<file path="config.mk">
export PLATFORM = asap7
export DESIGN_NAME = out_port_ctrl
export DESIGN_NICKNAME = d
export VERILOG_FILES = /design/src/rtl/out_port_ctrl.sv
export SDC_FILE = /design/constraint.sdc
export NUM_CORES = 1
export LEC_CHECK = 0
export BUFFER_PORTS_ARGS = -buffer_cell BUFx2_ASAP7_75t_R
export CORE_ASPECT_RATIO = 0.5
export CORE_MARGIN = 1
export CORE_UTILIZATION = 45
export CORNER = BC
export CTS_BUF_LIST = BUFx16f_ASAP7_75t_R
export DETAILED_ROUTE_END_ITERATION = 12
export GPL_TIMING_DRIVEN = 0
export PLACE_DENSITY = 0.7
export SYNTH_ARGS = -nofsm -noshare
export SYNTH_HDL_FRONTEND = slang
export SYNTH_SLANG_ARGS = --single-unit
</file>
<file path="constraint.sdc">
# times in ps, capacitances in fF
create_clock -name clock -period 190 [get_ports clock]
set_clock_uncertainty 15 [all_clocks]
set_input_delay 28.5 -clock clock [delete_from_list [all_inputs] [get_ports clock]]
set_output_delay 28.5 -clock clock [all_outputs]
set_load 3 [all_outputs]
</file>
<file path="src/rtl/out_port_ctrl.sv">
// Output-port controller for OUT: buffers BusMuxOut words in a small FIFO and
// presents them through a registered valid/ready port. Optional OUT_PORT_PARITY_EN adds OutParity.
module out_port_ctrl #(
  parameter int DATA_WIDTH = 32,
  parameter int DEPTH      = 4
) (
  input  logic                    clock,
  input  logic                    clear,
  input  logic                    OutPortin,
  input  logic [DATA_WIDTH-1:0]   BusMuxOut,
  output logic                    Stall,
  output logic                    Overflow,
  input  logic                    OverflowClr,
  output logic [DATA_WIDTH-1:0]   OutPortData,
  output logic                    OutValid,
  input  logic                    OutReady,
`ifdef OUT_PORT_PARITY_EN
  output logic                    OutParity,
`endif
  output logic [$clog2(DEPTH):0]  Count
);

  localparam int CW = $clog2(DEPTH) + 1;
  localparam int PW = $clog2(DEPTH);
  localparam logic [CW-1:0] FULL_C = CW'(DEPTH);

  localparam logic [0:0] ST_IDLE = 1'b0;
  localparam logic [0:0] ST_SEND = 1'b1;

  logic [DATA_WIDTH-1:0] mem_q [DEPTH];

  logic [PW-1:0]         wr_ptr_q, wr_ptr_d;
  logic [PW-1:0]         rd_ptr_q, rd_ptr_d;
  logic [CW-1:0]         count_q, count_d;
  logic [0:0]            state_q, state_d;
  logic                  overflow_q, overflow_d;
  logic [DATA_WIDTH-1:0] out_data_q, out_data_d;

  logic out_free;
  logic fifo_full;
  logic fifo_empty;
  logic pop;
  logic push;
  logic drop;

  assign fifo_full  = (count_q == FULL_C);
  assign fifo_empty = (count_q == '0);

  // The output register can take a new word when it is empty or being handed off this edge.
  assign out_free = (state_q == ST_IDLE) || OutReady;
  assign pop      = !fifo_empty && out_free;
  assign push     = OutPortin && (!fifo_full || pop);
  assign drop     = OutPortin && fifo_full && !pop;

  always_comb begin
    wr_ptr_d   = wr_ptr_q;
    rd_ptr_d   = rd_ptr_q;
    count_d    = count_q;
    state_d    = state_q;
    overflow_d = overflow_q;
    out_data_d = out_data_q;

    if (push) begin
      wr_ptr_d = wr_ptr_q + PW'(1);
    end
    if (pop) begin
      rd_ptr_d   = rd_ptr_q + PW'(1);
      out_data_d = mem_q[rd_ptr_q];
    end

    if (push && !pop) begin
      count_d = count_q + CW'(1);
    end else if (pop && !push) begin
      count_d = count_q - CW'(1);
    end

    case (state_q)
      ST_IDLE: begin
        if (pop) begin
          state_d = ST_SEND;
        end
      end
      ST_SEND: begin
        if (OutReady && !pop) begin
          state_d = ST_IDLE;
        end
      end
      default: state_d = ST_IDLE;
    endcase

    // A drop on the same edge as a clear request leaves the flag set.
    if (drop) begin
      overflow_d = 1'b1;
    end else if (OverflowClr) begin
      overflow_d = 1'b0;
    end
  end

  always_ff @(posedge clock or negedge clear) begin
    if (!clear) begin
      wr_ptr_q   <= '0;
      rd_ptr_q   <= '0;
      count_q    <= '0;
      state_q    <= ST_IDLE;
      overflow_q <= 1'b0;
      out_data_q <= '0;
    end else begin
      wr_ptr_q   <= wr_ptr_d;
      rd_ptr_q   <= rd_ptr_d;
      count_q    <= count_d;
      state_q    <= state_d;
      overflow_q <= overflow_d;
      out_data_q <= out_data_d;
    end
  end

  // Storage array has no reset so it maps onto RAM; contents are only read after a write.
  always_ff @(posedge clock) begin
    if (push) begin
      mem_q[wr_ptr_q] <= BusMuxOut;
    end
  end

`ifdef OUT_PORT_PARITY_EN
  logic out_parity_q, out_parity_d;

  always_comb begin
    out_parity_d = out_parity_q;
    if (pop) begin
      out_parity_d = ^mem_q[rd_ptr_q];
    end
  end

  always_ff @(posedge clock or negedge clear) begin
    if (!clear) begin
      out_parity_q <= 1'b0;
    end else begin
      out_parity_q <= out_parity_d;
    end
  end

  assign OutParity = out_parity_q;
`endif

  assign Stall       = fifo_full;
  assign Overflow    = overflow_q;
  assign OutPortData = out_data_q;
  assign OutValid    = (state_q == ST_SEND);
  assign Count       = count_q;

endmodule
</file>
---- Word-level counts from Yosys, hierarchy flattened ----
Memory sizes are Yosys's and may differ from the RTL's. A register that Yosys moved wholly into a read port is not among the register bits.
Cells that the tools add are included.
storage, ports and cells
  RAM bits ................................ 128
  memories kept ........................... 1
  bits in registers ....................... 9
  word-level logic and storage cells ...... 38
  input port bits ......................... 37
cells by class
  reduce and logical (&&, ||, !) cells .... 17
  multiplexer cells ....................... 9
  add/subtract/negate cells ............... 4
  equality and inequality tests ........... 1
  bitwise operators ....................... 1
memories
  memory  depth  width  read ports  clocked after memory_dff  write ports  line  source
  mem_q   4      32     1           1                         1            30    logic [DATA_WIDTH-1:0] mem_q [DEPTH];
operators with widths
  operator               count
  $logic_and A1 B1 Y1    7
  $mux W1                6
  $mux W3                2
  $logic_not A1 Y1       5
  $add A2 B1 Y2 const B  2
  $reduce_bool A2 Y1     2
  $add A3 B1 Y3 const B  1
  $eq A3 B3 Y1 const B   1
  $logic_not A3 Y1       1
  $sub A3 B1 Y3 const B  1
  $logic_or A1 B1 Y1     2
  $pmux W1 S2            1
  $not A1 Y1             1

---- Depth between registers and ports, before layout ----
Gate-level depths: netlist (run 1).
  depth after elaboration ................. 9
  mapped depth ............................ 8
  depth with buffers taken out ............ 4

---- Worst setup path before layout (run 1) ----
OpenSTA, ideal clock, no wires.
  kind .................................... reg2reg
  start ................................... register state_q, in the netlist OutValid
  end ..................................... memory mem_q[1][10]
  cell stages (with the launch flop) ...... 9
  data arrival time ....................... 169.7 ps
  buffers on the path ..................... 4
  clock period less this slack ............ 199.7 ps
  slack ................................... -9.7 ps
  library setup time ...................... 15.0 ps
  cell sequence ........................... DFFASRHQNx1 OR2x2 BUFx6f OR3x1 BUFx6f BUFx12f BUFx12f AOI21x1 AO21x2
on the way
  word-level cells in the longest chain between the ends .. 7
RTL lines
  item                           line  source
  start, declared                35    logic [0:0] state_q, state_d;
  start signal, assigned         111   state_q <= state_d;
  $not A1 Y1                     n/a
  $logic_or A1 B1 Y1             50    assign out_free = (state_q == ST_IDLE) || OutReady;
  $logic_and A1 B1 Y1            51    assign pop = !fifo_empty && out_free;
  $logic_or A1 B1 Y1             52    assign push = OutPortin && (!fifo_full || pop);
  $logic_and A1 B1 Y1            52
  $mux W1                        119   if (push) begin
  $mux W1 (not written as such)  120   mem_q[wr_ptr_q] <= BusMuxOut;
  end, declared                  30
Every way passes these cells.

---- Final worst setup path (run 1) ----
  start ................................... register state_q, in the netlist OutValid
  end ..................................... memory mem_q[3][13]
Same word-level chain as after synthesis.

==> impl_metrics.tcl, run 1 <==
set metrics [dict create \
    clk_pin_slew_ps 10 \
    path_class "register to register" \
    finalCritPeriodShare_pct 109 \
    irDropWorstVdd_v 0.0216 \
    cts-root-buf "BUFx16f" \
    yosysTopAreaCell "DFFHQNx1" \
    rsz0062_at_grt "yes" \
    path_common_cell "NOR2x2" \
    tightest_slew_ps 152 \
    start_util_pct 45.7 \
    worstPathRequired_ps 215 \
    period_minus_slack_ps 208 \
    critPathTopFamily "simple AND/OR/NAND/NOR gates" \
    r2r_setup_slack_ps -18 \
    core_um2 247 \
    timing.rr.start "OutValid" \
    status "complete, but fails checks" \
    track_usage_pct 11.0 \
    die_h_um 13.2 \
    cp-start-kind "register" \
    die_area_um2 323 \
    yosysMostFrequentCell "DFFHQNx1" \
    synthSimpleGateAreaFrac_pct 14.7 \
    crit_buf_inv 2 \
    power.total_mw 8.35 \
    fin_ws_ps -17.7 \
    place_area_um2 123 \
    r2r_end "mem_q[3][13]" \
    grt_pass1_vias 8021 \
    p_leak_nw 89.5 \
    fin_area_um2 142 \
    cts_sinks 169 \
    synthArstFlopShare_pct 24.3 \
    overflow 0 \
    arrival_ps 233 \
    place_congestion 0.581 \
    grt_max_degree 42 \
    area_growth_pct 25.6 \
    synthTopCellsByCount "DFFHQNx1 (128), INVx1 (105), NAND2x1 (67), OA21x2 (67), OR3x1 (67)" \
    synth.avg_cell_area_um2 0.135 \
    crit_path_max_incr_delay_ps 44 \
    synth_compound_area_share_pct 28.0 \
    final_max_slew_viol_count 0 \
    hold_viol 0 \
    dp_hpwl_um 1850 \
    yosysWarnings 1 \
    synth_fa_ha_area_share_pct 0 \
    synth_comb_area_leader "compound AO/OA/AOI/OAI gates" \
    numCtsBuffers 17 \
    ios 75 \
    clock_latency_ps 49 \
    cp-end-kind "register" \
    setup_viol 120 \
    nNetsFinal 1108 \
    max-clock-path-buffers 2 \
    violations "negative setup slack" \
    drt_iter0_markers 197 \
    timing.hold.ws_ps 1.70 \
    yosys.cell_types.count 33 \
    ys_seq_area_share_pct 46.7 \
    viasPerCell 7.61 \
    dr.pass1.iters 4 \
    critPathMaxFanout 8 \
    synthTopCellsByArea "DFFHQNx1 (33%), DFFASRHQNx1 (14%), AOI21x1 (6.7%)" \
    max_freq_ghz 4.82 \
    grt_first_pass_wirelength_um 4380 \
    cp_cell_sequence "BUFx3, NOR2x2, AND4x2, NOR2x2, BUFx6f, OA21x2" \
    cts_tree "built" \
    hp-class "input port to async pin" \
    relSlewSlack_pct 52.4 \
    ys.flop_type "DFFHQNx1" \
    synth_seq_cells 169 \
    ctsHtreeMaxLevel 4 \
    reg2reg_depth 6 \
    routed_wl_um 2950 \
    p_per_area_nw_per_um2 58700 \
    synth.top_cell.area_share_pct 33.0 \
    synth_xor_area_share_pct 0.580 \
    drtAntennaViolNets 0 \
    diodes 0 \
    cap_viol_max_count 0 \
    syn_area_um2 113 \
    drc_errors 0 \
    drive_gt1_share_pct 42.6 \
    wire_per_inst_um 2.53 \
    port_buffers 73 \
    cp_slowest_cell "DFFASRHQNx1" \
    die_x_um 24.4 \
    rows 41 \
    num_vias 8864 \
    netlist_instances 836 \
]
through the flow:
stage	TNS, ps	worst slack, ps	std cells	util (%)
after floorplan	-359	-9.10	876	-
after global placement	-1972	-21.2	1031	49.6
after detailed placement	-2108	-20.3	1031	49.6
after CTS	-533	-11.9	1158	56.5
after global routing	-1193	-18.1	1165	57.5
final	-786	-17.7	1165	57.5
where the power goes:
| group | switching (mW) | total (mW) | internal [mW] |
|---|---|---|---|
| logic | 1.81 | 3.95 | 2.13 |
| registers | 0.430 | 3.00 | 2.57 |
| clock network | 0.565 | 1.40 | 0.835 |
| total | 2.81 | 8.35 | 5.54 |
sequential cells by signal, indices dropped and copies added (netlist names):
signal       cells
rd_ptr_q         2
mem_q          128
Count            3
wr_ptr_q         2
OutValid         1
Overflow         1
OutPortData     32
layer usage:
metal	GRT usage (%)	up-vias	routed length, um
M1	-	3217	-
M2	28.0	4842	1110
M3	20.6	704	1360
M4	2.84	94	387
M5	2.97	7	83
M6	0	0	8
M7	0	-	0
layout by cell type, fill, tap and decap left out:
cell         count
AND4x1           1
AND2x4           2
NOR2x2           4
OR2x6            1
AND3x1           4
NAND2x2          1
AOI21x1         65
AO21x2          39
TIEHIx1         41
AND4x2           1
AND3x4           3
AOI221x1         1
XNOR2x1          1
BUFx3           32
OA211x2         65
OAI22x1          1
BUFx2          158
BUFx4f           6
OR5x1            1
BUFx16f         17
BUFx12f         19
XNOR2x2          3
OAI21x1          1
DFFASRHQNx1     41
OA21x2          67
OR4x1            1
BUFx6f          31
DFFHQNx1       128
OR2x2            1
OR3x1           67
AO21x1          58
INVx2            8
NAND2x1         67
INVx1          111
NOR2x1          33
INVx3            2
OA31x2           1
how the worst max path moves through the flow:
stage | startpoint | to | slack (ps) | cells after the start
final | OutValid | mem_q[3][13] | -18 | 6
after global routing | OutValid | mem_q[3][22] | -18 | 6
after CTS | OutValid | mem_q[3][12] | -12 | 6
after detailed placement | OutValid | mem_q[1][16] | -20 | 8
after global placement | OutValid | mem_q[1][2] | -21 | 8
after floorplan | OutValid | mem_q[1][10] | -9 | 8
logic make-up (layout without fill, tap and decap cells):
family                 count (synthesis)  count (layout)
flip-flops                           169             169
AND/OR/NAND/NOR                      187             187
AO/OA/AOI/OAI                        298             298
other                                  1              41
XOR/XNOR                               4               4
buffers and inverters                177             384
repair_timing:
action / in CTS / in global routing
hold buffers: 70 / 0
resized for setup: 104 / 45
setup buffers: 16 / 2
pin swaps: 34 / 6
cloned: 11 / 6
endpoints found under the hold margin: 152 / 0
setup endpoints to repair: 159 / 146
cell type report:
class	instances	area, um^2
multi-input cells	489	49.7
repair buffers	178	15.5
fillers	1243	105
clock inverters	14	0.744
flip-flops and latches	169	52.9
inverters	107	4.72
tie cells	41	1.79
plain buffers	68	9.04
well taps	82	2.39
clock buffers	17	5.45
Power figures use the tool's default switching activity.
==> run 2: changes to the inputs <==
--- a/config.mk
+++ b/config.mk
@@ -13,6 +13,7 @@
 export CTS_BUF_LIST = BUFx16f_ASAP7_75t_R
 export DETAILED_ROUTE_END_ITERATION = 12
 export GPL_TIMING_DRIVEN = 0
+export MAX_ROUTING_LAYER = M5
 export PLACE_DENSITY = 0.7
 export SYNTH_ARGS = -nofsm -noshare
 export SYNTH_HDL_FRONTEND = slang
==> run 2 against run 1 <==
Count of clock-buffer cells in the layout is the same; maximum frequency grew 0.20%; critical path depth is the same; total power is essentially flat; hold slack lost 0.60 ps; the flow still finishes with violations (negative setup slack); critical path type unchanged; sequential share of layout area grew 0.11 points; critical endpoint is now mem_q[3][12]; utilization shrank 0.18 points; via count shrank 0.74%; largest cell class unchanged.
==> impl_metrics.tcl, run 2 (synthesis gave the netlist of run 1 again) <==
set metrics [dict create \
    status "complete, but fails checks" \
    violations "negative setup slack" \
    area_growth_pct 25.2 \
    drive_gt1_share_pct 42.5 \
    final_max_slew_viol_count 0 \
    wl_m4_um 386 \
    place_congestion 0.641 \
    grt_first_pass_wirelength_um 4390 \
    rsz0062_at_grt "yes" \
    track_usage_pct 14.4 \
    overflow 0 \
    finalCritPeriodShare_pct 109 \
    numCtsBuffers 17 \
    relSlewSlack_pct 52.6 \
    grt_pass1_vias 7991 \
    cp_slowest_cell "DFFASRHQNx1" \
    cts_sinks 169 \
    cp-start-kind "register" \
    critPathTopFamily "simple AND/OR/NAND/NOR gates" \
    die_area_um2 323 \
    drt-m2-wl_um 1140 \
    die_x_um 24.4 \
    place_ws_ps -20.4 \
    drtAntennaViolNets 0 \
    worstPathRequired_ps 214 \
    p_per_area_nw_per_um2 58900 \
    cp_cell_sequence "BUFx3, NOR2x2, AND4x2, NOR2x2, BUFx6f, OA21x2" \
    cts_tree "built" \
    p_int_mw 5.54 \
    clk_pin_slew_ps 11 \
    seqCellArea_um2 52.9 \
    critPathMaxFanout 8 \
    p_leak_nw 88.5 \
    grt_max_degree 42 \
    irDropWorstVdd_v 0.0216 \
    multiInputGateArea_um2 49.7 \
    crit_path_max_incr_delay_ps 44 \
    period_minus_slack_ps 207 \
    port_buffers 73 \
    nFillCells 1243 \
    cts-root-buf "BUFx16f" \
    crit_buf_inv 2 \
    fin_area_um2 142 \
    comb_power_share_pct 47.2 \
    max-clock-path-buffers 2 \
    wire_per_inst_um 2.54 \
    path_common_cell "NOR2x2" \
    dr.pass1.iters 4 \
    clock_latency_ps 49 \
    ctsHtreeMaxLevel 4 \
    setup_viol 133 \
    hp-class "input port to async pin" \
    hold_viol 0 \
    place_area_um2 123 \
    drc_errors 0 \
    drt_iter0_markers 183 \
    largest_reg_flops 128 \
    num_vias 8798 \
    ios 75 \
    route.m3.wl_um 1350 \
    nNetsFinal 1106 \
    p_clk_share_pct 16.8 \
    dp_hpwl_um 1850 \
    diodes 0 \
    max_freq_ghz 4.83 \
    routed_wl_um 2950 \
    regMostFlops "mem_q" \
    seq_power_share_pct 36.0 \
    path_class "register to register" \
    mostFrequentLayoutCells "BUFx2 (158), DFFHQNx1 (128), INVx1 (111)" \
    core_um2 247 \
    fin_ws_ps -17.2 \
    netSwitchingPower_mw 2.81 \
    cp-end-kind "register" \
    switching_share_pct 33.6 \
    cap_viol_max_count 0 \
    tightest_slew_ps 152 \
    die_h_um 13.2 \
    viasPerCell 7.56 \
    start_util_pct 45.7 \
    rows 41 \
    arrival_ps 231 \
    final_common_cell "BUFx2" \
]
## run 2: cell types whose count changed in the layout (fill, tap and decap cells not counted)
cell / before / now
BUFx4f: 6 / 7
BUFx12f: 19 / 18
BUFx6f: 31 / 29
## run 2: area by class of cell
type	count	area share, %
flip-flops and latches	169	37.3
multi-input cells	489	35.1
repair buffers	176	10.7
plain buffers	68	6.27
clock buffers	17	3.85
inverters	107	3.33
well taps	82	1.69
tie cells	41	1.27
clock inverters	14	0.525
## run 2: worst paths after layout
path | startpoint | to | slack (ps) | cells past startpoint
worst max-delay path | OutValid | mem_q[3][12] | -17 | 6
worst min-delay path | clear | OutPortData[13] | 1 | 2
worst max register to register | OutValid | mem_q[3][12] | -17 | 6
worst min register to register | Overflow | Overflow | 24 | 1
max in group asynchronous | clear | OutPortData[4] | 120 | 2
min in group clock | OutPortin | Overflow | 2 | 4
## run 2: stage by stage
step	instances	TNS (ps)	utilization, %	hold WS (ps)	power (mW)
detailed placement	1031	-2120	49.6	20.2	6.59
CTS	1158	-544	56.5	1.23	8.25
floorplan	876	-359	-	-3.40	5.99
global route	1163	-1198	57.3	2.29	8.58
finish	1163	-848	57.3	1.10	8.35
global placement	1031	-1983	49.6	20.0	6.55
## run 2: power groups by stage
stage,Sequential [mW],Clock [mW],Combinational [mW]
after floorplan,3.00,0,2.99
after global placement,3.03,0,3.52
after detailed placement,3.04,0,3.55
after CTS,3.00,1.40,3.84
after global routing,3.04,1.45,4.09
final,3.00,1.40,3.94
## run 2: what timing repair did
| action | 4_1_cts | 5_1_grt |
|---|---|---|
| setup buffers | 16 | 1 |
| pin swaps | 34 | 5 |
| resized for setup | 104 | 39 |
| hold endpoints to repair | 152 | 0 |
| setup endpoints to repair | 159 | 147 |
| hold buffers | 70 | 0 |
| gates cloned | 11 | 5 |
## run 2: routing by layer
layer / GRT usage (%) / part of all wire (%) / vias to the layer above
M1: - / - / 3213
M2: 28.1 / 38 / 4834
M3: 20.7 / 46 / 666
M4: 2.67 / 13 / 85
M5: 2.84 / 2.6 / 0
M6: - / 0 / 0
M7: - / 0 / -
==> run 3: changes to the inputs <==
--- a/config.mk
+++ b/config.mk
@@ -10,7 +10,7 @@
 export CORE_MARGIN = 1
 export CORE_UTILIZATION = 45
 export CORNER = BC
-export CTS_BUF_LIST = BUFx16f_ASAP7_75t_R
+export CTS_BUF_LIST = BUFx8_ASAP7_75t_R BUFx16f_ASAP7_75t_R
 export DETAILED_ROUTE_END_ITERATION = 12
 export GPL_TIMING_DRIVEN = 0
 export MAX_ROUTING_LAYER = M5
==> run 3 against run 2 <==
The run still ends with negative setup slack unresolved; clock power up 10%; sequential share of layout area fell by 0.62 points; via count grew 2.4%; die area is the same; largest power group unchanged.
==> impl_metrics.tcl, run 3 (synthesis gave the netlist of run 1 again) <==
set metrics [dict create \
    status "complete, but fails checks" \
    violations "negative setup slack" \
    clk_pin_slew_ps 11 \
    path_class "register to register" \
    relSlewSlack_pct 73.5 \
    final_max_slew_viol_count 0 \
    track_usage_pct 14.7 \
    regMostFlops "mem_q" \
    power.total_mw 8.43 \
    viasPerCell 7.49 \
    cp-end-kind "register" \
    ctsHtreeMaxLevel 4 \
    fin_ws_ps -10.7 \
    diodes 0 \
    place_congestion 0.641 \
    grt_max_degree 24 \
    p_per_area_nw_per_um2 58500 \
    dp_hpwl_um 1850 \
    max_freq_ghz 4.98 \
    tightest_slew_ps 84.7 \
    start_util_pct 45.7 \
    nNetsFinal 1146 \
    dr.pass1.iters 4 \
    critPathMaxFanout 8 \
    period_minus_slack_ps 201 \
    port_buffers 73 \
    drive_gt1_share_pct 44.4 \
    fin_area_um2 144 \
    drt_iter0_markers 163 \
    num_vias 9012 \
    place_area_um2 123 \
    final_common_cell "BUFx2" \
    arrival_ps 237 \
    irDropWorstVdd_v 0.0207 \
    p_leak_nw 89.8 \
    nFillCells 1245 \
    cts_tree "built" \
    dp.cells 1031 \
    rsz0062_at_grt "yes" \
    hp-class "input port to register" \
    cts-root-buf "BUFx8" \
    grt_pass1_vias 8144 \
    largest_reg_flops 128 \
    cap_viol_max_count 0 \
    area_growth_pct 27.3 \
    numCtsBuffers 17 \
    mostFrequentLayoutCells "BUFx2 (196), DFFHQNx1 (128), INVx1 (110)" \
    die_x_um 24.4 \
    hold_viol 0 \
    setup_viol 127 \
    die_area_um2 323 \
    grt_first_pass_wirelength_um 4470 \
    max-clock-path-buffers 2 \
    clock_latency_ps 63 \
    finalCritPeriodShare_pct 106 \
    cp-start-kind "register" \
    drtAntennaViolNets 0 \
    worstPathRequired_ps 227 \
    die_h_um 13.2 \
    routed_wl_um 2960 \
    overflow 0 \
    ios 75 \
    timing.hold.ws_ps 3.09 \
    cts_sinks 169 \
    finalNonFillerCells 1203 \
    wire_per_inst_um 2.46 \
    core_um2 247 \
    drc_errors 0 \
    fin_setup_tns_ps -629 \
    rows 41 \
]
-- run 3: what timing repair did --
| action | CTS | global route |
|---|---|---|
| pin swaps | 32 | 2 |
| cloned | 13 | 0 |
| hold buffers | 111 | 0 |
| setup buffers | 16 | 2 |
| endpoints found under the setup margin | 160 | 164 |
| hold endpoints to repair | 176 | 0 |
| gates resized for setup | 112 | 16 |
-- run 3: critical path, cell delays in order (launching register included) --
cell and delay (ps):
DFFASRHQNx1 42, BUFx6f 18, INVx3 8, AND4x2 39, NOR2x2 28, BUFx6f 23
OA21x2 17
-- run 3: path summary, 6_finish.rpt --
kind | cells after the start | slack [ps] | from | to
hold reg to reg | 1 | 24 | Overflow | Overflow
setup / recovery | 6 | -11 | Count[2] | mem_q[3][10]
max in group asynchronous | 7 | 83 | clear | OutPortData[9]
hold / removal | 5 | 3 | BusMuxOut[11] | mem_q[0][11]
min in group asynchronous | 6 | 13 | clear | OutPortData[3]
setup reg to reg | 6 | -11 | Count[2] | mem_q[3][10]
-- run 3: metal layers --
metal  wire (um)  GRT usage, %  vias up
M1             -             -     3293
M2          1130          28.7     4919
M3          1360          21.2      707
M4           386          2.51       93
M5            79          2.77        0
M6             0             -        0
M7             0             -        -
-- run 3: area by class of cell --
class / count / area (um^2) / area share [%]
Buffer: 69 / 8.14 / 5.64
Clock inverter: 7 / 0.335 / 0.233
Tap cell: 82 / 2.39 / 1.66
Multi-Input combinational cell: 489 / 49.4 / 34.3
Sequential cell: 169 / 52.9 / 36.7
Clock buffer: 24 / 6.53 / 4.53
Timing Repair Buffer: 215 / 17.9 / 12.4
Tie cell: 41 / 1.79 / 1.24
Inverter: 107 / 4.75 / 3.30
-- run 3: power breakdown --
| part | total (mW) | leakage, nW | internal [mW] | switching (mW) |
|---|---|---|---|---|
| clock | 1.54 | 6.58 | 0.979 | 0.556 |
| sequential | 3.00 | 24.5 | 2.57 | 0.428 |
| combinational | 3.89 | 58.7 | 2.08 | 1.81 |
| total | 8.43 | 89.8 | 5.64 | 2.79 |
-- run 3: metrics by stage --
stage	setup WS [ps]	utilization, %
final	-10.7	58.2
after global routing	-15.6	58.2
after CTS	-11.0	58.0
after detailed placement	-20.4	49.6
after global placement	-21.3	49.6
after floorplan	-9.10	-
